**config.mk**
```make
export PLATFORM = asap7
export DESIGN_NAME = seq_alu_flat
export DESIGN_NICKNAME = d
export VERILOG_FILES = /design/src/rtl/alu_pkg.sv /design/src/rtl/seq_alu_if.sv /design/src/rtl/mul_shift_add.sv /design/src/rtl/seq_alu.sv /design/src/flat_wrapper.sv
export SDC_FILE = /design/constraint.sdc
export NUM_CORES = 1
export LEC_CHECK = 0
export ABC_CLOCK_PERIOD_IN_PS = 330
export BUFFER_PORTS_ARGS = -buffer_cell BUFx2_ASAP7_75t_R
export CORE_ASPECT_RATIO = 1.4
export CORE_MARGIN = 1.5
export CORE_UTILIZATION = 40
export CORNER = TC
export DETAILED_ROUTE_END_ITERATION = 6
export GPL_TIMING_DRIVEN = 0
export RECOVER_POWER = 50
export SLEW_MARGIN = 20
export SYNTH_ARGS = -nofsm -noshare
export SYNTH_HDL_FRONTEND = slang
export SYNTH_SLANG_ARGS = --single-unit
```
**constraint.sdc**
```tcl
# times in ps, capacitances in fF
create_clock -name clk -period 330 [get_ports clk]
set_clock_uncertainty 5 [all_clocks]
set_input_delay 66 -clock clk [delete_from_list [all_inputs] [get_ports clk]]
set_output_delay 66 -clock clk [all_outputs]
set_load 2 [all_outputs]
```
**src/rtl/alu_pkg.sv**
```systemverilog
// Shared opcode and state encodings for the sequential ALU.
// Latency: n/a (constants only).
// Backpressure: n/a.
package alu_pkg;

    localparam logic [1:0] OP_ADD = 2'b00;
    localparam logic [1:0] OP_MUL = 2'b01;
    localparam logic [1:0] OP_SUB = 2'b10;
    localparam logic [1:0] OP_AND = 2'b11;

    typedef enum logic {
        S_IDLE    = 1'b0,
        S_MUL_RUN = 1'b1
    } state_t;

endpackage

```
**src/rtl/seq_alu_if.sv**
```systemverilog
// Request/result bundle between the operand registers and the sequential ALU.
// Latency: n/a (wires only).
// Backpressure: requester must hold off while busy; start is ignored then.
interface seq_alu_if #(
    parameter int W = 8
);
    logic           start;
    logic [W-1:0]   opA;
    logic [W-1:0]   opB;
    logic [1:0]     opcode;
    logic           busy;
    logic           done;
    logic [2*W-1:0] res;

    modport master (
        output start, opA, opB, opcode,
        input  busy, done, res
    );

    modport slave (
        input  start, opA, opB, opcode,
        output busy, done, res
    );
endinterface

```
**src/rtl/mul_shift_add.sv**
```systemverilog
// Unsigned W x W shift-add multiplier datapath: one partial product per step.
// Latency: W steps after load; product is the accumulator value after the current step.
// Backpressure: none; the controller decides when to load and step.
module mul_shift_add #(
    parameter int W = 8
) (
    input  logic           clk,
    input  logic           rst,
    input  logic           load,
    input  logic           step,
    input  logic [W-1:0]   a,
    input  logic [W-1:0]   b,
    output logic [2*W-1:0] product,
    output logic           last
);

    localparam logic [W-1:0] LAST_STEP = (W)'(W - 1);
    localparam logic [W-1:0] CNT_ONE   = (W)'(1);

    logic [2*W-1:0] mcand_q, mcand_d;
    logic [W-1:0]   mplier_q, mplier_d;
    logic [2*W-1:0] acc_q, acc_d;
    logic [W-1:0]   cnt_q, cnt_d;
    logic [2*W-1:0] acc_step;

    // Next-state for the shift-add datapath; the accumulator only grows on step.
    always_comb begin
        acc_step = mplier_q[0] ? (acc_q + mcand_q) : acc_q;
        mcand_d  = mcand_q;
        mplier_d = mplier_q;
        acc_d    = acc_q;
        cnt_d    = cnt_q;
        if (load) begin
            mcand_d  = {{W{1'b0}}, a};
            mplier_d = b;
            acc_d    = '0;
            cnt_d    = '0;
        end else if (step) begin
            mcand_d  = mcand_q << 1;
            mplier_d = mplier_q >> 1;
            acc_d    = acc_step;
            cnt_d    = cnt_q + CNT_ONE;
        end
    end

    // The finished product is taken from the step result so the controller
    // can capture it on the same edge as the final step.
    assign product = acc_step;
    assign last    = step && (cnt_q == LAST_STEP);

    // Datapath registers with synchronous clear.
    always_ff @(posedge clk) begin
        if (rst) begin
            mcand_q  <= '0;
            mplier_q <= '0;
            acc_q    <= '0;
            cnt_q    <= '0;
        end else begin
            mcand_q  <= mcand_d;
            mplier_q <= mplier_d;
            acc_q    <= acc_d;
            cnt_q    <= cnt_d;
        end
    end

endmodule

```
**src/rtl/seq_alu.sv**
```systemverilog
// Sequential ALU: ADD/SUB/AND in one cycle, MUL via a W-step shift-add unit.
// Latency: 1 cycle for ADD/SUB/AND, W cycles for MUL; done pulses with each new res.
// Backpressure: busy=1 during MUL; start and operands are ignored until it drops.
module seq_alu
    import alu_pkg::*;
#(
    parameter int W = 8
) (
    input  logic    clk,
    input  logic    rst,
    seq_alu_if.slave bus
);

    state_t         state_q, state_d;
    logic           busy_q, busy_d;
    logic           done_q, done_d;
    logic [2*W-1:0] res_q, res_d;

    logic           mul_load;
    logic           mul_step;
    logic           mul_last;
    logic [2*W-1:0] mul_product;
    logic [2*W-1:0] a_ext;
    logic [2*W-1:0] b_ext;

    assign a_ext = {{W{1'b0}}, bus.opA};
    assign b_ext = {{W{1'b0}}, bus.opB};

    mul_shift_add #(.W(W)) u_mul (
        .clk     (clk),
        .rst     (rst),
        .load    (mul_load),
        .step    (mul_step),
        .a       (bus.opA),
        .b       (bus.opB),
        .product (mul_product),
        .last    (mul_last)
    );

    // Control: accept only in IDLE, finish single-cycle ops immediately,
    // and step the multiplier until its final step.
    always_comb begin
        state_d  = state_q;
        busy_d   = busy_q;
        done_d   = 1'b0;
        res_d    = res_q;
        mul_load = 1'b0;
        mul_step = 1'b0;
        case (state_q)
            S_IDLE: begin
                if (bus.start) begin
                    case (bus.opcode)
                        OP_ADD: begin
                            res_d  = a_ext + b_ext;
                            done_d = 1'b1;
                        end
                        OP_SUB: begin
                            // 2W-bit wraparound yields the sign-extended difference.
                            res_d  = a_ext - b_ext;
                            done_d = 1'b1;
                        end
                        OP_AND: begin
                            res_d  = a_ext & b_ext;
                            done_d = 1'b1;
                        end
                        OP_MUL: begin
                            mul_load = 1'b1;
                            busy_d   = 1'b1;
                            state_d  = S_MUL_RUN;
                        end
                        default: ;
                    endcase
                end
            end
            S_MUL_RUN: begin
                mul_step = 1'b1;
                if (mul_last) begin
                    res_d   = mul_product;
                    done_d  = 1'b1;
                    busy_d  = 1'b0;
                    state_d = S_IDLE;
                end
            end
            default: begin
                state_d = S_IDLE;
                busy_d  = 1'b0;
            end
        endcase
    end

    // FSM and registered outputs; reset wins over any request on the same edge.
    always_ff @(posedge clk) begin
        if (rst) begin
            state_q <= S_IDLE;
            busy_q  <= 1'b0;
            done_q  <= 1'b0;
            res_q   <= '0;
        end else begin
            state_q <= state_d;
            busy_q  <= busy_d;
            done_q  <= done_d;
            res_q   <= res_d;
        end
    end

    assign bus.busy = busy_q;
    assign bus.done = done_q;
    assign bus.res  = res_q;

endmodule

```
**src/flat_wrapper.sv**
```systemverilog
// flat-port wrapper written by rule: the top's interface ports become plain ports
module seq_alu_flat import alu_pkg::*;
#(
    parameter int W = 8
)
  (clk, rst, bus_start, bus_opA, bus_opB, bus_opcode, bus_busy, bus_done, bus_res);
  seq_alu_if #(.W(W)) bus_i ();
  input  logic clk;
  input  logic rst;
  input wire logic [$bits(bus_i.start)-1:0] bus_start;
  input wire logic [$bits(bus_i.opA)-1:0] bus_opA;
  input wire logic [$bits(bus_i.opB)-1:0] bus_opB;
  input wire logic [$bits(bus_i.opcode)-1:0] bus_opcode;
  output wire logic [$bits(bus_i.busy)-1:0] bus_busy;
  output wire logic [$bits(bus_i.done)-1:0] bus_done;
  output wire logic [$bits(bus_i.res)-1:0] bus_res;
  assign bus_i.start = bus_start;
  assign bus_i.opA = bus_opA;
  assign bus_i.opB = bus_opB;
  assign bus_i.opcode = bus_opcode;
  assign bus_busy = bus_i.busy;
  assign bus_done = bus_i.done;
  assign bus_res = bus_i.res;
  seq_alu #(.W(W)) u_core (.clk(clk), .rst(rst), .bus(bus_i));
endmodule
```
**asap7_excerpts/config.mk**
```make
# Excerpt of asap7/config.mk
# The design's config.mk overrides what is set with ?=.
export DONT_USE_CELLS          = *x1p*_ASAP7* *xp*_ASAP7*
export DONT_USE_CELLS          += SDF* ICG*
export PLACE_DENSITY ?= 0.60
export MIN_ROUTING_LAYER       ?= M2
export MIN_CLK_ROUTING_LAYER   ?= M4
export MAX_ROUTING_LAYER       ?= M7
```
**asap7_excerpts/tech.lef**
```lef
# Excerpt of asap7/lef/asap7_tech_1x_201209.lef
LAYER M2
  TYPE ROUTING ;
  DIRECTION HORIZONTAL ;
  WIDTH 0.018 ;
  PITCH 0.045 0.036 ;
END M2
LAYER M3
  TYPE ROUTING ;
  DIRECTION VERTICAL ;
  PITCH 0.036 ;
  WIDTH 0.018 ;
END M3
LAYER M4
  TYPE ROUTING ;
  DIRECTION HORIZONTAL ;
  PITCH 0.048 ;
  WIDTH 0.024 ;
END M4
LAYER M5
  TYPE ROUTING ;
  DIRECTION VERTICAL ;
  PITCH 0.048 ;
  WIDTH 0.024 ;
END M5
LAYER M6
  TYPE ROUTING ;
  DIRECTION HORIZONTAL ;
  PITCH 0.064 ;
  WIDTH 0.032 ;
END M6
LAYER M7
  TYPE ROUTING ;
  DIRECTION VERTICAL ;
  PITCH 0.064 ;
  WIDTH 0.032 ;
  TYPE ROUTING ;
  DIRECTION VERTICAL ;
END M7
# Excerpt of asap7/lef/asap7sc7p5t_28_R_1x_220121a.lef
SITE asap7sc7p5t
  CLASS CORE ;
  SIZE 0.054 BY 0.270 ;
END asap7sc7p5t
```
**asap7_excerpts/setRC.tcl**
```tcl
# Excerpt of asap7/setRC.tcl
# Resistance in kohm and capacitance in fF, per um of wire. Final timing uses extracted values instead.
set_layer_rc -layer M2 -resistance 4.62311E-02 -capacitance 1.84542E-01
set_layer_rc -layer M3 -resistance 3.63251E-02 -capacitance 1.53955E-01
set_layer_rc -layer M4 -resistance 2.03083E-02 -capacitance 1.89434E-01
set_layer_rc -layer M5 -resistance 1.93005E-02 -capacitance 1.71593E-01
set_layer_rc -layer M6 -resistance 1.18619E-02 -capacitance 1.76146E-01
set_layer_rc -layer M7 -resistance 1.25311E-02 -capacitance 1.47030E-01
set_wire_rc -signal -resistance 3.23151E-02 -capacitance 1.73323E-01
set_wire_rc -clock -resistance 5.13971E-02 -capacitance 1.44549E-01
```
**asap7_excerpts/cells.lib**
```liberty
/* Parts of the Liberty data used for synthesis and timing (excerpt, values as in the source). It
   holds, for a selection of cell families, the type with the most instances after synthesis of the
   first run. Some cells of the worst setup path after layout of the first run are included. Delay
   tables are given for some arcs of that path, cut to the rows and columns near its slews and
   loads. Of an arc's conditions, only those that set its delay on the path are kept. Further tables
   are examples, with their first few index points only. Units and nominal conditions, the same in
   each file, are given once. Other cells, attributes and tables are omitted. */
/* asap7/lib/NLDM/asap7sc7p5t_INVBUF_RVT_TT_nldm_220122.lib.gz */
library (asap7sc7p5t_INVBUF_RVT_TT_nldm_211120) {
  delay_model : table_lookup;
  capacitive_load_unit (1,ff);
  leakage_power_unit : "1pW";
  time_unit : "1ps";
  voltage_unit : "1V";
  nom_temperature : 25;
  nom_voltage : 0.7;
  operating_conditions (PVT_0P7V_25C) {
    process : 1;
    temperature : 25;
    voltage : 0.7;
  }
  cell (BUFx2_ASAP7_75t_R) {
    area : 0.0729;
    leakage_power () {
      value : 136.426;
    }
    pin (Y) {
      direction : output;
      function : "A";
      max_capacitance : 92.16;
    }
    pin (A) {
      direction : input;
      capacitance : 0.534279;
    }
  }
  cell (INVx1_ASAP7_75t_R) {
    area : 0.04374;
    leakage_power () {
      value : 51.1588;
    }
    pin (Y) {
      direction : output;
      function : "!A";
      max_capacitance : 46.08;
    }
    pin (A) {
      direction : input;
      capacitance : 0.619928;
    }
  }
}
/* asap7/lib/NLDM/asap7sc7p5t_OA_RVT_TT_nldm_211120.lib.gz */
library (asap7sc7p5t_OA_RVT_TT_nldm_211120) {
  lu_table_template (delay_template_7x7_x1) {
    variable_1 : input_net_transition;
    variable_2 : total_output_net_capacitance;
  }
  cell (OA211x2_ASAP7_75t_R) {
    area : 0.11664;
    pin (Y) {
      direction : output;
      function : "(A1 * B * C) + (A2 * B * C)";
      max_capacitance : 92.16;
      timing () {
        related_pin : "A1";
        timing_sense : positive_unate;
        timing_type : combinational;
        cell_fall (delay_template_7x7_x1) {
          index_1 ("10, 20, 40, 80");
          index_2 ("1.44, 2.88");
          values ( \
            "32.9037, 36.8356", \
            "35.2463, 39.199", \
            "40.2139, 44.1153", \
            "48.3965, 52.5205" \
          );
        }
      }
    }
    pin (A1) {
      direction : input;
      capacitance : 0.488092;
    }
    pin (A2) {
      direction : input;
      capacitance : 0.516908;
    }
    pin (B) {
      direction : input;
      capacitance : 0.393812;
    }
    pin (C) {
      direction : input;
      capacitance : 0.404454;
    }
  }
}
/* asap7/lib/NLDM/asap7sc7p5t_SEQ_RVT_TT_nldm_220123.lib */
library (asap7sc7p5t_SEQ_RVT_TT_nldm_220123) {
  lu_table_template (delay_template_7x7) {
    variable_1 : input_net_transition;
    variable_2 : total_output_net_capacitance;
  }
  power_lut_template (passive_power_template_7x1) {
    variable_1 : input_transition_time;
  }
  cell (DFFHQNx1_ASAP7_75t_R) {
    area : 0.2916;
    leakage_power () {
      value : 229.737;
    }
    pin (QN) {
      direction : output;
      function : "IQN";
      max_capacitance : 46.08;
      timing () {
        related_pin : "CLK";
        timing_sense : non_unate;
        timing_type : rising_edge;
        cell_fall (delay_template_7x7) {
          index_1 ("10, 20, 40");
          index_2 ("0.72, 1.44");
          values ( \
            "47.1353, 52.3665", \
            "50.4067, 55.6394", \
            "56.0443, 61.2689" \
          );
        }
      }
    }
    pin (CLK) {
      direction : input;
      capacitance : 0.474736;
      internal_power () {
        when : "(!D * !QN)";
        fall_power (passive_power_template_7x1) {
          index_1 ("5, 10");
          values ( \
            "0.573837, 0.570405" \
          );
        }
      }
    }
    pin (D) {
      direction : input;
      capacitance : 0.558822;
    }
    ff (IQN,IQNN) {
      clocked_on : "CLK";
      next_state : "!D";
    }
  }
}
/* asap7/lib/NLDM/asap7sc7p5t_SIMPLE_RVT_TT_nldm_211120.lib.gz */
library (asap7sc7p5t_SIMPLE_RVT_TT_nldm_211120) {
  lu_table_template (delay_template_7x7_x1) {
    variable_1 : input_net_transition;
    variable_2 : total_output_net_capacitance;
  }
  cell (AND2x2_ASAP7_75t_R) {
    area : 0.08748;
    leakage_power () {
      value : 149.786;
    }
    pin (Y) {
      direction : output;
      function : "(A * B)";
      max_capacitance : 92.16;
    }
    pin (A) {
      direction : input;
      capacitance : 0.483326;
    }
    pin (B) {
      direction : input;
      capacitance : 0.526322;
    }
  }
  cell (FAx1_ASAP7_75t_R) {
    area : 0.20412;
    pin (CON) {
      direction : output;
      function : "(!A * !B) + (!A * !CI) + (!B * !CI)";
      max_capacitance : 46.08;
      timing () {
        related_pin : "CI";
        timing_sense : negative_unate;
        timing_type : combinational;
        when : "(A * !B)";
        cell_fall (delay_template_7x7_x1) {
          index_1 ("10, 20");
          index_2 ("1.44, 2.88");
          values ( \
            "20.0678, 28.4641", \
            "23.1991, 31.6901" \
          );
        }
      }
    }
    pin (SN) {
      direction : output;
      function : "(A * B * !CI) + (A * !B * CI) + (!A * B * CI) + (!A * !B * !CI)";
      max_capacitance : 46.08;
    }
    pin (A) {
      direction : input;
      capacitance : 1.82696;
    }
    pin (B) {
      direction : input;
      capacitance : 1.99671;
    }
    pin (CI) {
      direction : input;
      capacitance : 1.49446;
    }
  }
  cell (NAND2x1_ASAP7_75t_R) {
    area : 0.08748;
    leakage_power () {
      value : 91.2355;
    }
    pin (Y) {
      direction : output;
      function : "(!A) + (!B)";
      max_capacitance : 46.08;
    }
    pin (A) {
      direction : input;
      capacitance : 0.990183;
    }
    pin (B) {
      direction : input;
      capacitance : 0.990331;
    }
  }
  cell (XNOR2x2_ASAP7_75t_R) {
    area : 0.16038;
    pin (Y) {
      direction : output;
      function : "(A * B) + (!A * !B)";
      max_capacitance : 92.16;
      timing () {
        related_pin : "B";
        timing_sense : negative_unate;
        timing_type : combinational;
        when : "!A";
        cell_rise (delay_template_7x7_x1) {
          index_1 ("10, 20");
          index_2 ("1.44, 2.88");
          values ( \
            "29.7374, 33.0178", \
            "32.7222, 36.0274" \
          );
        }
      }
    }
    pin (A) {
      direction : input;
      capacitance : 0.972655;
    }
    pin (B) {
      direction : input;
      capacitance : 0.940348;
    }
  }
}
```
After elaboration in Yosys (flattened, before gate mapping)

Index checks and enable logic that the tools add are counted.

Memories kept: 0
Word-level logic and storage cells: 53
Memory bits (writable): 0
Input bits: 21
Bits in read-only memories: 0
Bits in latches: 0
Bits in registers: 67
Output and inout port bits: 18

Magnitude comparators: 0
Bitwise gates (word level): 2
Reduce and logical (&&, ||, !) cells: 7
$add $sub $neg: 4
Shifts and indexed selects: 0
Equal/unequal tests: 8
Muxes and demuxes: 23
Divide/modulo/power cells: 0
Multiply operators: 0

Operator list:

| kind                | count |
|---|---|
| $mux 16             | 3 |
| $pmux 16 s3         | 1 |
| $mux 8              | 4 |
| $pmux 16 s2         | 1 |
| $add 16x16->16      | 1 |
| $mux 1              | 11 |
| $add 8x8->9         | 1 |
| $sub 8x8->9         | 1 |
| $add 8x1->8 const B | 1 |
| $and 8x8->8         | 1 |
| $eq 8x3->1 const B  | 1 |
| $ne 2x2->1 const B  | 3 |
| $pmux 1 s2          | 3 |
| $reduce_and 3->1    | 2 |
| $eq 2x2->1 const B  | 2 |
| $ne 4x4->1 const B  | 1 |
| $reduce_or 3->1     | 1 |
| $eq 2x1->1 const B  | 1 |
| $logic_not 2->1     | 1 |
| $reduce_bool 2->1   | 1 |
| $reduce_or 2->1     | 1 |
| $logic_and 1x1->1   | 1 |
| $not 1->1           | 1 |

Depth between registers and ports, before layout

Gate-level depths: netlist of the first run.

Depth after elaboration: 5
Mapped depth: 11
Depth with buffers taken out: 11

Cells and area by module

From an unflattened synthesis of the first run, not the netlist that was laid out.

Cell total of the unflattened synthesis: 637
Area total of the unflattened synthesis: 79.213 µm²

By module, submodules not included:

| module        | cells each | area each (µm²) | times used | sequential area each (µm²) |
|---|---|---|---|---|
| mul_shift_add | 410        | 51.540          | 1          | 13.997 |
| seq_alu       | 227        | 27.673          | 1          | 5.540 |

Worst setup path after synthesis of the first run

OpenSTA, ideal clock, no wires.

Kind: input -> register
Start: input port bus_opA[0]
End: register u_core.res_q[7], in the netlist u_core.bus.res[7]
Cell stages on the path: 11
Data required time: 305.3 ps
Library setup time: 19.7 ps
Slack: -17.8 ps
Path buffers: 0
Arrival time: 323.0 ps
Path through: AND2x2 > FAx1 > INVx1 > FAx1 > INVx1 > AO21x1 > AO221x1 > AND2x2 > XNOR2x2 > AO221x1 > OA31x2

Longest elaborated chain between the ends: 4
Elaborated cells between the ends (all ways): 5
Classes of those cells: add/sub: 2; mux: 3

RTL lines:

| element                                           | line                         | text |
|---|---|---|
| start: declaration                                | flat_wrapper.sv:11           | `input wire logic [$bits(bus_i.opA)-1:0] bus_opA;` |
| $sub 8x8->9 / $add 8x8->9 (equally long branches) | seq_alu.sv:59, seq_alu.sv:54 |  |
| $pmux 16 s3 (*)                                   | seq_alu.sv:52                | `case (bus.opcode)` |
| $mux 16 (*)                                       | seq_alu.sv:51                | `if (bus.start) begin` |
| $pmux 16 s2 (*)                                   | seq_alu.sv:49                | `case (state_q)` |
| end signal: assignment                            | seq_alu.sv:102               | `res_q <= res_d;` |
| end: declaration                                  | seq_alu.sv:17                | `logic [2*W-1:0] res_q, res_d;` |

Every way passes the cells marked *; elsewhere a longest branch is shown, timed or not. The select of a mux whose other input is x is not followed.
A chain may end at the register's enable or synchronous reset.

Final worst setup path of the first run

Start: register u_core.u_mul.mcand_q[0]
End: register u_core.res_q[6], in the netlist u_core.bus.res[6]

Longest elaborated chain between the ends: 4

RTL lines:

| element                  | line                | text |
|---|---|---|
| start: declaration       | mul_shift_add.sv:20 | `logic [2*W-1:0] mcand_q, mcand_d;` |
| start signal: assignment | mul_shift_add.sv:59 | `mcand_q <= mcand_d;` |
| $add 16x16->16           | mul_shift_add.sv:28 | `acc_step = mplier_q[0] ? (acc_q + mcand_q) : acc_q;` |
| $mux 16                  | mul_shift_add.sv:28 |  |
| $mux 16                  | seq_alu.sv:77       | `if (mul_last) begin` |
| $pmux 16 s2              | seq_alu.sv:49       |  |

Every way passes these cells. The select of a mux whose other input is x is not followed.

Cells and area after synthesis of the first run, for the excerpt's cell types

Cells by type:

| cell type                     | count | area of all instances (µm²) |
|---|---|---|
| DFFHQNx1                      | 67    | 19.537 |
| INVx1                         | 65    | 2.843 |
| NAND2x1                       | 38    | 3.324 |
| AND2x2                        | 37    | 3.237 |
| BUFx2                         | 35    | 2.552 |
| OA211x2                       | 32    | 3.732 |
| XNOR2x2                       | 24    | 3.849 |
| FAx1                          | 4     | 0.816 |
| types not in the excerpt (32) | 317   | 36.581 |
| total                         | 619   | 76.472 |

Cell delays on the worst setup path of the routed design of the first run

Extracted parasitics: loads include the wires, and delays are computed at the effective capacitance, not at the whole load.

Kind: register -> register
Clock arrival at the launching flip-flop: 65.0 ps

Arc by arc:

| cell type | pins      | edge in and out | wire delay to the input (ps) | input transition (ps) | fanout | load (fF) | cell delay (ps) | arrival at the output (ps) |
|---|---|---|---|---|---|---|---|---|
| DFFHQNx1  | CLK -> QN | rise -> fall    | 0.0                          | 26.9                  | 1      | 1.26      | 56.2            | 121.3 |
| BUFx6f    | A -> Y    | fall -> fall    | 0.1                          | 23.3                  | 2      | 2.97      | 22.2            | 143.6 |
| NOR2x2    | B -> Y    | fall -> rise    | 0.3                          | 8.4                   | 1      | 1.55      | 9.6             | 153.5 |
| FAx1      | CI -> CON | rise -> fall    | 0.1                          | 15.1                  | 2      | 1.91      | 24.4            | 178.0 |
| MAJx2     | C -> Y    | fall -> fall    | 0.2                          | 37.2                  | 1      | 1.69      | 36.6            | 214.8 |
| MAJx2     | C -> Y    | fall -> fall    | 0.2                          | 14.3                  | 4      | 3.71      | 35.0            | 250.0 |
| OA211x2   | A1 -> Y   | fall -> fall    | 0.5                          | 21.7                  | 1      | 0.69      | 33.6            | 284.1 |
| AO21x1    | B -> Y    | fall -> fall    | 0.1                          | 12.8                  | 1      | 0.92      | 23.6            | 307.8 |
| XNOR2x2   | B -> Y    | fall -> rise    | 0.0                          | 11.2                  | 2      | 1.55      | 30.3            | 338.1 |
| AO221x1   | A2 -> Y   | rise -> rise    | 0.2                          | 13.0                  | 1      | 0.83      | 28.5            | 366.8 |
| OA211x2   | A2 -> Y   | rise -> rise    | 0.1                          | 14.9                  | 1      | 0.70      | 26.3            | 393.2 |

Arrival time: 393.2 ps
Data required time: 377.9 ps
Slack: -15.4 ps

==> results by group, run 1 <==
Critical path
  – Cell Chain, Critical Path: BUFx6f, NOR2x2, FAx1, MAJx2, MAJx2, OA211x2, AO21x1, XNOR2x2, AO221x1, OA211x2
  – Cell family contributing the most delay on the critical path: compound AO/OA/AOI/OAI gates
  – Crit Path Category: reg -> reg
  – CP required: 378 ps
  – Data arrival time of the critical path: 393 ps
  – CP endpoint kind: flip-flop
  – WP buf/inv: 1
  – Critical-path maximum fanout: 4
  – Slowest cell on crit path: DFFHQNx1
  – Largest stage delay on the critical path: 56 ps
  – Critical Path Source Type: flip-flop

Yosys
  – Synth Register Bits: 67
  – Ranking of synthesized cells by area: DFFHQNx1 26%, XNOR2x2 5.0%, OA211x2 4.9%
  – Cell variety after synth: 40
  – Net Count, Synth: 644
  – Synth Area per Inst: 0.124 um2
  – Leading area contributor after synthesis: DFFHQNx1
  – Netlist Area Pre-Place: 76.5 um2
  – Register area share after synthesis: 25.5%
  – Post-Synthesis Cells: 619
  – Share of the synthesized area in the top cell type: 25.5%
  – Ys Warns: 1

STA
  – RSZ-0062 raised after global routing: true
  – Period utilisation layout: 105%
  – Minimum clock period: 345 ps
  – Slew margin rel.: 75.6%
  – Fmax: 2900 MHz
  – Minimum hold slack: 43.9 ps
  – Post-route setup slack: -15.4 ps
  – Max Slew Vio Count: 0
  – Final hold vios: 0
  – Slew @ Worst Pin: 77.9 ps
  – Final setup violation count: 11

Floorplanning
  – IO Count: 39
  – Die Wd: 14.7 um
  – Chip height: 19.4 um
  – Overall die area: 284 um2
  – Core footprint: 189 um2
  – Initial core utilization: 40.5%
  – FP Rows: 60

Global routing
  – First-pass GRT wire length: 2810 um
  – GRT busiest layer: M3
  – Total congestion overflow: 0
  – Gr usage total: 8.01%
  – Largest net degree at the start of global routing: 15
  – M3 usage: 18.9%
  – GR M4 Demand/Resource: 1.62%
  – M2 usage: 15.4%
  – Vias in the first global route: 5,468

Power and ir drop
  – Power Density: 7330 mW/mm2
  – Clock network fraction of total power: 35.9%
  – Sequential share of power: 40.7%
  – Combinational power share: 23.4%
  – Total power draw: 0.000636 W
  – Leak: 81.3 nW
  – Internal power: 0.000444 W
  – Worst VDD drop: 2260 uV
  – Sw power: 0.000193 W
  – Switching Share: 30.3%

Cells and area
  – Fin nets: 700
  – Fin util: 45.9%
  – Ant. Diodes: 0
  – Cell area after layout: 86.8 um2
  – # fillers: 952
  – Synth-to-Final Area Change: 13.4%
  – Share of layout cells above drive strength 1: 46.5%

Place
  – Dpl ws: -58.4 ps
  – DP Area: 82.2 um2
  – Post-DP HPWL: 1420 um
  – Port bufs: 30
  – Placer Congestion: 0.551

Route
  – Pre-antenna DRT Iters: 4
  – Average vias per placed instance: 7.39
  – Via count: 5,908
  – DRT iter0 DRCs: 120
  – Residual DRC: 0
  – WL/cell: 2.30 um
  – Post-DRT Antenna Nets: 0
  – WL final: 1840 um

Clock network
  – Clk Tree Root Cell: BUFx4
  – Clock slew at reported path FFs: 27 ps
  – TritonCTS buffer count: 9
  – CTS tree: built
  – Clk buf depth: 2
  – Worst skew pair latency: 66 ps
  – CTS H-tree depth: 3
  – Clock Sink Count: 67

Run status
  – Outcome: finished, violations left
  – Failing checks: setup timing

Worst hold path
  – Hold Crit Class: in -> reg

Run
  – Max-cap violations: 0
-- what timing repair did --
action | CTS | global route
pin swaps | 18 | 10
setup buffers | 10 | 5
hold endpoints to repair | 0 | 0
hold buffers | 0 | 0
gates cloned | 0 | 0
setup endpoints to repair | 17 | 24
gates resized for setup | 6 | 2
-- worst register-to-register path, delay by kind of cell, from the launching register on --
family / cells / stage delay (ps)
simple gates: 1 / 10
flops: 1 / 56
fa+ha+maj: 3 / 96
buf+inv: 1 / 22
xor+xnor: 1 / 30
compound gates: 4 / 113
-- worst paths after layout --
path / endpoint / from / cells past startpoint / slack [ps]
setup / recovery: u_core.bus.res[6] / u_core.u_mul.mcand_q[0] / 10 / -15
hold / removal: u_core.u_mul.mcand_q[0] / bus_opA[0] / 4 / 44
setup reg to reg: u_core.bus.res[6] / u_core.u_mul.mcand_q[0] / 10 / -15
hold reg to reg: u_core.u_mul.cnt_q[2] / u_core.u_mul.cnt_q[2] / 2 / 63
-- metrics by stage --
stage | std cells | setup TNS (ps)
2_1_floorplan | 619 | -82.5
3_3_place_gp | 769 | -597
3_5_place_dp | 769 | -640
4_1_cts | 795 | -177
5_1_grt | 800 | -228
6_report | 800 | -90.3
-- cell type report --
class / count / area [um2] / share of cell area, %
clock buffers: 11 / 1.79 / 2.07
multi-input cells: 441 / 50.7 / 58.4
plain buffers: 46 / 3.79 / 4.37
flip-flops and latches: 67 / 19.6 / 22.5
repair buffers: 45 / 3.62 / 4.17
clock inverters: 5 / 0.977 / 1.13
inverters: 65 / 2.86 / 3.29
well taps: 120 / 3.50 / 4.03
-- layer usage --
metal	wire, um	up-vias
M5	42	0
M7	0	-
M3	1040	286
M2	628	3316
M1	-	2275
M4	130	31
M6	0	0
-- cells in the final DEF (no fill, tap or decap), types with 22 or more instances in the layout --
master	count
BUFx2	64
INVx1	64
OA21x2	28
AND2x2	36
MAJx2	22
NOR2x1	32
DFFHQNx1	66
OR3x1	31
NAND2x1	38
OA211x2	32
AND3x1	25
AO21x1	22
XNOR2x2	24
-- Yosys cell counts (all sizes together) --
master and n:
OA21 28, OA211 32, AOI211 7, OA31 4
XNOR2 24, AO211 1, AO31 3, OA22 2
AOI22 2, AOI21 15, OA221 2, INV 65
AO221 8, OR5 2, AND4 10, OAI21 15
XOR2 19, AND3 26, FA 4, MAJ 22
BUF 46, NOR3 1, NAND2 38, OR2 16
AND2 37, OA222 15, OR4 8, AO32 4
DFFHQN 67, AO21 22, AO22 3, OAI22 3
OR3 31, AND5 3, NOR2 34
-- cells by family (layout without fill, tap and decap cells) --
| family | Yosys count | after routing | synth area share, % |
|---|---|---|---|
| compound gates | 166 | 166 | 27.7 |
| xor+xnor | 43 | 43 | 9.08 |
| fa+ha+maj | 26 | 26 | 4.84 |
| buf+inv | 111 | 172 | 8.62 |
| flops | 67 | 67 | 25.5 |
| simple gates | 206 | 206 | 24.2 |
-- power groups by stage --
stage / sequential [W] / clock (W) / combinational, W
6_report: 0.000259 / 0.000228 / 0.000149
5_1_grt: 0.000260 / 0.000238 / 0.000156
4_1_cts: 0.000259 / 0.000230 / 0.000147
3_5_place_dp: 0.000269 / 0 / 0.000146
3_3_place_gp: 0.000269 / 0 / 0.000145
2_1_floorplan: 0.000268 / 0 / 0.000119
-- state kept, by name, indices dropped and copies added, names as in the netlist --
register and flops:
u_core.bus.res 16, u_core.u_mul.acc_q 16, u_core.u_mul.cnt_q 8, u_core.bus.done 1, u_core.bus.busy 1, u_core.state_q 1
u_core.u_mul.mcand_q 16, u_core.u_mul.mplier_q 8
Power figures use the tool's default switching activity.
==> run 2, diff against run 1 <==
--- a/config.mk
+++ b/config.mk
@@ -5,6 +5,7 @@
 export SDC_FILE = /design/constraint.sdc
 export NUM_CORES = 1
 export LEC_CHECK = 0
+export ABC_AREA = 1
 export ABC_CLOCK_PERIOD_IN_PS = 330
 export BUFFER_PORTS_ARGS = -buffer_cell BUFx2_ASAP7_75t_R
 export CORE_ASPECT_RATIO = 1.4
==> results by group, run 2 <==
Cells and area
  – Fin util: 45.5% (-0.39 points)
  – Commonest non-fill, non-tap cell in the layout: INVx1
  – Area occupied by multi-input gates: 50.9 um2 (+0.55%)
  – # fillers: 1,025 (+7.7%)
  – Most frequent cells in the layout: 108 x INVx1, 67 x DFFHQNx1, 66 x NOR2x1
  – Synth-to-Final Area Change: 11.1%
  – Reg area: 19.5 um2 (about the same)
  – Fin nets: 749 (+7.0%)
  – Share of layout cells above drive strength 1: 29.1% (-17 points)
  – Final std cells w/o fill: 849 (+6.1%)
  – Ant. Diodes: 0 (unchanged)
  – Cell area after layout: 86.8 um2 (about the same)

Route
  – M4 Routed Length: 83 um (-36%)
  – Via count: 5,462 (-7.5%)
  – Average vias per placed instance: 6.43 (-13%)
  – Pre-antenna DRT Iters: 4 (unchanged)
  – DR WL M3: 1020 um (-2.1%)
  – Residual DRC: 0 (unchanged)
  – DRT iter0 DRCs: 70 (-42%)
  – WL/cell: 2.01 um (-13%)
  – Post-DRT Antenna Nets: 0 (unchanged)
  – Wire length on M2: 568 um (-9.6%)
  – WL final: 1700 um (-7.4%)

Yosys
  – Synth Register Bits: 67 (unchanged)
  – Net Count, Synth: 704 (+9.3%)
  – Simple-gate share of the synthesized area: 24.1% (-0.081 points)
  – Most common cell in the netlist: INVx1
  – Ys Warns: 1 (unchanged)
  – Register area share after synthesis: 25.0% (-0.54 points)
  – Netlist Area Pre-Place: 78.1 um2 (+2.2%)
  – Largest family of logic cells by synthesized area: compound AO/OA/AOI/OAI gates
  – Cell variety after synth: 38 (-5.0%)
  – Post-Synthesis Cells: 679 (+9.7%)
  – Synth Area per Inst: 0.115 um2 (-6.9%)
  – Ranking of synthesized cells by area: DFFHQNx1 25%, AOI21x1 9.7%, OAI21x1 7.5%
  – Share of the synthesized area in the top cell type: 25.0% (-0.54 points)
  – Leading area contributor after synthesis: DFFHQNx1
  – Post-synthesis adder-cell area fraction: 1.21% (-3.6 points)
  – Primary FF master, synth: DFFHQNx1
  – Post-synthesis xor/xnor area fraction: 8.36% (-0.71 points)
  – Ys async rst share: 0% (unchanged)
  – Compound-Gate Fraction of Synth Area: 31.5% (+3.8 points)
  – Top post-synthesis cells by count: 107 x INVx1, 67 x DFFHQNx1, 66 x NOR2x1, 65 x AOI21x1, 61 x NAND2x1

Critical path
  – Data arrival time of the critical path: 367 ps (-27 ps)
  – CP required: 379 ps (about the same)
  – R2R Path End: u_core.u_mul.acc_q[6]
  – CP endpoint kind: flip-flop
  – Critical Path Source Type: flip-flop
  – Reg2Reg Depth: 10 (unchanged)
  – Critical-path maximum fanout: 4 (unchanged)
  – Flop2flop setup slack: 12 ps (+27 ps)
  – Worst flop-to-flop path startpoint: u_core.u_mul.acc_q[1]
  – Crit Path Category: reg -> reg

Global routing
  – Total congestion overflow: 0 (unchanged)
  – GRT busiest layer: M3
  – M2 usage: 13.9% (-1.5 points)
  – Gr usage total: 7.49% (-0.52 points)
  – M3 usage: 18.3% (-0.59 points)
  – Largest net degree at the start of global routing: 15 (unchanged)
  – GR M4 Demand/Resource: 1.70% (+0.081 points)
  – Vias in the first global route: 5,464 (-0.073%)
  – First-pass GRT wire length: 2710 um (-3.4%)

STA
  – Minimum clock period: 318 ps (-27.2 ps)
  – Minimum hold slack: 22.4 ps (-21.5 ps)
  – Slew @ Worst Pin: 78.2 ps (+0.247 ps)
  – Final setup violation count: 0 (-11)
  – Period utilisation layout: 96.4% (-8.3 points)
  – Max Slew Vio Count: 0 (unchanged)
  – Fmax: 3140 MHz (+8.6%)
  – Final hold vios: 0 (unchanged)
  – Slew margin rel.: 75.6% (-0.077 points)
  – RSZ-0062 raised after global routing: false

Clock network
  – Clock Sink Count: 67 (unchanged)
  – CTS H-tree depth: 3 (unchanged)
  – CTS Hold Buffers Added: 0 (unchanged)
  – CTS tree: built
  – TritonCTS buffer count: 9 (unchanged)
  – Post-CTS resize count: 0 (-6)
  – Clk buf depth: 2 (unchanged)
  – Clk Tree Root Cell: BUFx4
  – Clock slew at reported path FFs: 27 ps (about the same)
  – Setup Fix Bufs, Post-CTS: 0 (-10)
  – Worst skew pair latency: 66 ps (about the same)

Run status
  – Outcome: completed

Worst hold path
  – Worst Min Path Start: bus_opB[7]
  – Hold Crit Class: in -> reg
  – Hold depth: 2 (-2)
  – Hold path endpoint: u_core.u_mul.mplier_q[7]

Power and ir drop
  – Leak: 77.8 nW (-4.3%)
  – Worst VDD drop: 2500 uV (+11%)
  – Power Density: 7140 mW/mm2 (-2.7%)

Floorplanning
  – Chip height: 19.5 um (+0.90%)
  – FP Rows: 60 (unchanged)
  – Initial core utilization: 41.0% (+0.49 points)
  – IO Count: 39 (unchanged)
  – Die Wd: 14.8 um (+0.85%)
  – Core footprint: 191 um2 (+0.93%)
  – Overall die area: 289 um2 (+1.8%)

Place
  – Placer Congestion: 0.538 (-2.4%)
  – DP Area: 84.1 um2 (+2.3%)
  – Port bufs: 34 (+13%)
  – Placed cell count: 833 (+8.3%)
  – Post-DP HPWL: 1420 um (about the same)

Run
  – Max-cap violations: 0 (unchanged)
-- run 2: changes by cell type after synthesis, moves of 15 or more --
cell	change
MAJx2	-21
OA211x2	-29
AND3x1	-15
OR3x1	-25
BUFx2	-17
AOI21x1	+50
OA222x2	-15
NAND2x1	+23
OAI21x1	+35
NOR2x1	+32
AO21x1	+19
INVx1	+42
-- run 2: final cells by class --
type	count	share of cell area (%)
Buffer	30	3.02
Clock buffer	11	2.07
Clock inverter	5	1.13
Inverter	112	5.71
Multi-Input combinational cell	470	58.7
Sequential cell	67	22.5
Tap cell	120	4.03
Timing Repair Buffer	34	2.86
-- run 2: logic make-up (layout without fill, tap and decap cells) --
group | count (synthesis) | after routing
AO/OA/AOI/OAI | 222 | 222
adder cells (fa/ha/maj) | 5 | 5
buffers and inverters | 142 | 192
XOR/XNOR | 40 | 40
AND/OR/NAND/NOR | 203 | 203
flip-flops | 67 | 67
-- run 2: critical path, stage by stage (launching register included) --
cell and delay (ps):
DFFHQNx1 68, INVx1 27, FAx1 29, INVx1 24
NAND2x2 20, NOR2x1 13, OAI21x1 26, XOR2x2 34
NAND2x1 15, AO21x1 23, AND2x4 19
-- run 2: where the power goes --
group | total [W] | internal, W | switching, W
registers | 0.000256 | 0.000250 | 0.00000574
logic | 0.000137 | 0.0000552 | 0.0000817
clock network | 0.000227 | 0.000120 | 0.000107
-- run 2: how the worst max path moves through the flow --
| stage | startpoint | endpoint | cells past startpoint |
|---|---|---|---|
| floorplan | bus_opA[0] | u_core.bus.res[5] | 11 |
| global placement | bus_opB[0] | u_core.bus.res[5] | 12 |
| detailed placement | bus_opB[0] | u_core.bus.res[5] | 12 |
| CTS | u_core.u_mul.acc_q[1] | u_core.u_mul.acc_q[6] | 10 |
| global route | u_core.u_mul.acc_q[1] | u_core.u_mul.acc_q[6] | 10 |
| finish | u_core.u_mul.acc_q[1] | u_core.u_mul.acc_q[6] | 10 |
-- run 2: per-layer routing --
layer,up-vias,part of all wire (%)
M1,2247,-
M2,2998,33
M3,183,60
M4,34,4.9
M5,0,2.1
M6,0,0
M7,-,0
-- run 2: per-stage QoR --
step           power, W  TNS [ps]  worst slack [ps]
2_1_floorplan  0.000375         0              27.5
3_3_place_gp   0.000404      -186             -27.3
3_5_place_dp   0.000405      -203             -28.5
4_1_cts        0.000624         0              13.7
5_1_grt        0.000638         0              2.58
6_report       0.000620         0              11.9
==> run 3, diff against run 2 <==
--- a/config.mk
+++ b/config.mk
@@ -8,12 +8,15 @@
 export ABC_AREA = 1
 export ABC_CLOCK_PERIOD_IN_PS = 330
 export BUFFER_PORTS_ARGS = -buffer_cell BUFx2_ASAP7_75t_R
+export CELL_PAD_IN_SITES_DETAIL_PLACEMENT = 2
+export CELL_PAD_IN_SITES_GLOBAL_PLACEMENT = 2
 export CORE_ASPECT_RATIO = 1.4
 export CORE_MARGIN = 1.5
-export CORE_UTILIZATION = 40
+export CORE_UTILIZATION = 36
 export CORNER = TC
 export DETAILED_ROUTE_END_ITERATION = 6
 export GPL_TIMING_DRIVEN = 0
+export PLACE_DENSITY_LB_ADDON = 0.1
 export RECOVER_POWER = 50
 export SLEW_MARGIN = 20
 export SYNTH_ARGS = -nofsm -noshare
==> results by group, run 3 (synthesis gave the netlist of run 2 again) <==
Route
  – Residual DRC: 0 (unchanged)
  – WL final: 1970 um (+15%)
  – Wire length on M2: 727 um (+28%)
  – WL/cell: 2.29 um (+14%)
  – DRT iter0 DRCs: 32 (-54%)
  – Average vias per placed instance: 6.41 (-0.30%)
  – Via count: 5,497 (+0.64%)
  – M4 Routed Length: 57 um (-31%)
  – DR WL M3: 1130 um (+11%)
  – Post-DRT Antenna Nets: 0 (unchanged)
  – Pre-antenna DRT Iters: 3 (-1)

STA
  – Final setup violation count: 0 (unchanged)
  – Period utilisation layout: 95.7% (-0.67 points)
  – Slew @ Worst Pin: 76.0 ps (-2.18 ps)
  – Minimum clock period: 316 ps (-2.22 ps)
  – Slew margin rel.: 76.3% (+0.68 points)
  – Fmax: 3170 MHz (+0.70%)
  – Final hold vios: 0 (unchanged)
  – Max Slew Vio Count: 0 (unchanged)
  – Minimum hold slack: 22.7 ps (+0.237 ps)
  – RSZ-0062 raised after global routing: false

Worst hold path
  – Hold Crit Class: in -> reg
  – Hold depth: 2 (unchanged)

Critical path
  – Most used cell, CP: INVx1
  – CP startpoint: u_core.u_mul.mcand_q[1]
  – Data arrival time of the critical path: 364 ps (-3 ps)
  – Critical-path maximum fanout: 4 (unchanged)
  – Crit Path Category: reg -> reg
  – Slowest cell on crit path: DFFHQNx1
  – R2R Path End: u_core.u_mul.acc_q[6]
  – Worst flop-to-flop path startpoint: u_core.u_mul.mcand_q[1]
  – CP endpoint kind: flip-flop
  – Critical Path Source Type: flip-flop
  – Cell Chain, Critical Path: INVx1, FAx1, INVx1, NAND2x2, NOR2x1, OAI21x1, XOR2x2, NAND2x1, AO21x1, AND2x4
  – CP required: 378 ps (about the same)
  – Worst Setup EP: u_core.u_mul.acc_q[6]
  – Flop2flop setup slack: 14 ps (+2 ps)
  – Largest stage delay on the critical path: 60 ps (-8 ps)
  – Reg2Reg Depth: 10 (unchanged)

Floorplanning
  – Die Wd: 15.4 um (+4.3%)
  – IO Count: 39 (unchanged)
  – Overall die area: 316 um2 (+9.1%)
  – FP Rows: 64 (+6.7%)
  – Initial core utilization: 36.4% (-4.6 points)
  – Chip height: 20.4 um (+4.6%)
  – Core footprint: 215 um2 (+13%)

Cells and area
  – Most frequent cells in the layout: 107 x INVx1, 67 x DFFHQNx1, 66 x NOR2x1
  – Reg area: 19.5 um2 (unchanged)
  – Fin util: 40.0% (-5.5 points)
  – Area occupied by multi-input gates: 50.9 um2 (unchanged)
  – Ant. Diodes: 0 (unchanged)
  – Share of layout cells above drive strength 1: 29.2% (+0.14 points)
  – Commonest non-fill, non-tap cell in the layout: INVx1
  – Fin nets: 750 (+0.13%)
  – Final std cells w/o fill: 857 (+0.94%)
  – # fillers: 1,463 (+43%)
  – Synth-to-Final Area Change: 10.0%

Power and ir drop
  – Power Density: 6510 mW/mm2 (-8.8%)
  – Clock network fraction of total power: 29.6% (-7.0 points)
  – Switching Share: 31.1% (-0.30 points)
  – Leak: 76.7 nW (-1.4%)
  – Sw power: 0.000174 W (-11%)
  – Sequential share of power: 45.9% (+4.6 points)
  – Worst VDD drop: 1610 uV (-36%)
  – Internal power: 0.000385 W (-9.3%)
  – Combinational power share: 24.5% (+2.4 points)

Clock network
  – Clk Tree Root Cell: BUFx4
  – Worst skew pair latency: 64 ps (-2 ps)
  – TritonCTS buffer count: 9 (unchanged)
  – Clk buf depth: 2 (unchanged)
  – CTS Hold Buffers Added: 0 (unchanged)
  – CTS H-tree depth: 3 (unchanged)
  – Clock slew at reported path FFs: 23 ps (-4 ps)
  – Clock Sink Count: 67 (unchanged)
  – CTS tree: built

Global routing
  – Gr usage total: 7.77% (+0.28 points)
  – Vias in the first global route: 5,788 (+5.9%)
  – First-pass GRT wire length: 3060 um (+13%)
  – Largest net degree at the start of global routing: 11 (-4)
  – Total congestion overflow: 0 (unchanged)

Place
  – Placer Congestion: 0.555 (+3.1%)
  – Post-DP HPWL: 1680 um (+18%)
  – Port bufs: 34 (unchanged)
  – Placed cell count: 841 (+0.96%)

Run
  – Max-cap violations: 0 (unchanged)

Run status
  – Outcome: completed
-- run 3: cell types whose count changed in the layout (fill, tap and decap cells not counted), sizes merged --
| cell | delta |
|---|---|
| CKINVDC | -2 |
| INV | -2 |
| BUF | +4 |
-- run 3: cell type report --
type	count	share of cell area [%]
buffer	30	3.05
clock buffer	14	1.75
clock inverter	1	0.0848
inverter	112	5.78
multi-input combinational	470	59.3
sequential	67	22.7
tap	128	4.34
timing repair buffer	35	2.99
-- run 3: timing repair --
| action | CTS | global route |
|---|---|---|
| setup buffers | 0 | 1 |
| endpoints found under the setup margin | 0 | 3 |
| gates resized for setup | 0 | 1 |
-- run 3: critical path: cells and delay by family, from the launching register on --
| family | cells | cell delay [ps] |
|---|---|---|
| buffers and inverters | 2 | 52 |
| AND/OR/NAND/NOR | 4 | 69 |
| XOR/XNOR | 1 | 36 |
| AO/OA/AOI/OAI | 2 | 50 |
| adder cells (fa/ha/maj) | 1 | 29 |
| flip-flops | 1 | 60 |
-- run 3: through the flow --
step	setup TNS, ps	setup WS (ps)	power (W)	area (um2)
2_1_floorplan	0	27.5	0.000375	78.1
5_1_grt	0	3.11	0.000577	85.9
3_3_place_gp	-177	-23.3	0.000404	84.3
3_5_place_dp	-213	-26.9	0.000406	84.3
6_report	0	14.1	0.000559	85.9
4_1_cts	0	4.89	0.000564	85.9
-- run 3: layer usage --
metal	part of all wire (%)	up-vias	GRT usage (%)
M1	-	2250	-
M2	37	3098	14.7
M3	57	106	18.7
M4	2.9	43	1.51
M5	2.5	0	2.19
M6	0	0	0
M7	0	-	0
-- run 3: power by group through the flow --
| stage | registers, W | logic (W) | clock network [W] |
|---|---|---|---|
| floorplan | 0.000266 | 0.000109 | 0 |
| global placement | 0.000267 | 0.000137 | 0 |
| detailed placement | 0.000267 | 0.000139 | 0 |
| CTS | 0.000257 | 0.000139 | 0.000168 |
| global route | 0.000257 | 0.000145 | 0.000175 |
| finish | 0.000257 | 0.000137 | 0.000166 |
-- run 3: worst min-delay path by stage --
| stage | from | to |
|---|---|---|
| 6_report | bus_opB[7] | u_core.u_mul.mplier_q[7] |
| 4_1_cts | bus_opB[7] | u_core.u_mul.mplier_q[7] |
| 5_1_grt | bus_opB[7] | u_core.u_mul.mplier_q[7] |
| 2_1_floorplan | u_core.u_mul.cnt_q[7] | u_core.u_mul.cnt_q[7] |
| 3_3_place_gp | u_core.u_mul.cnt_q[7] | u_core.u_mul.cnt_q[7] |
| 3_5_place_dp | u_core.u_mul.cnt_q[7] | u_core.u_mul.cnt_q[7] |
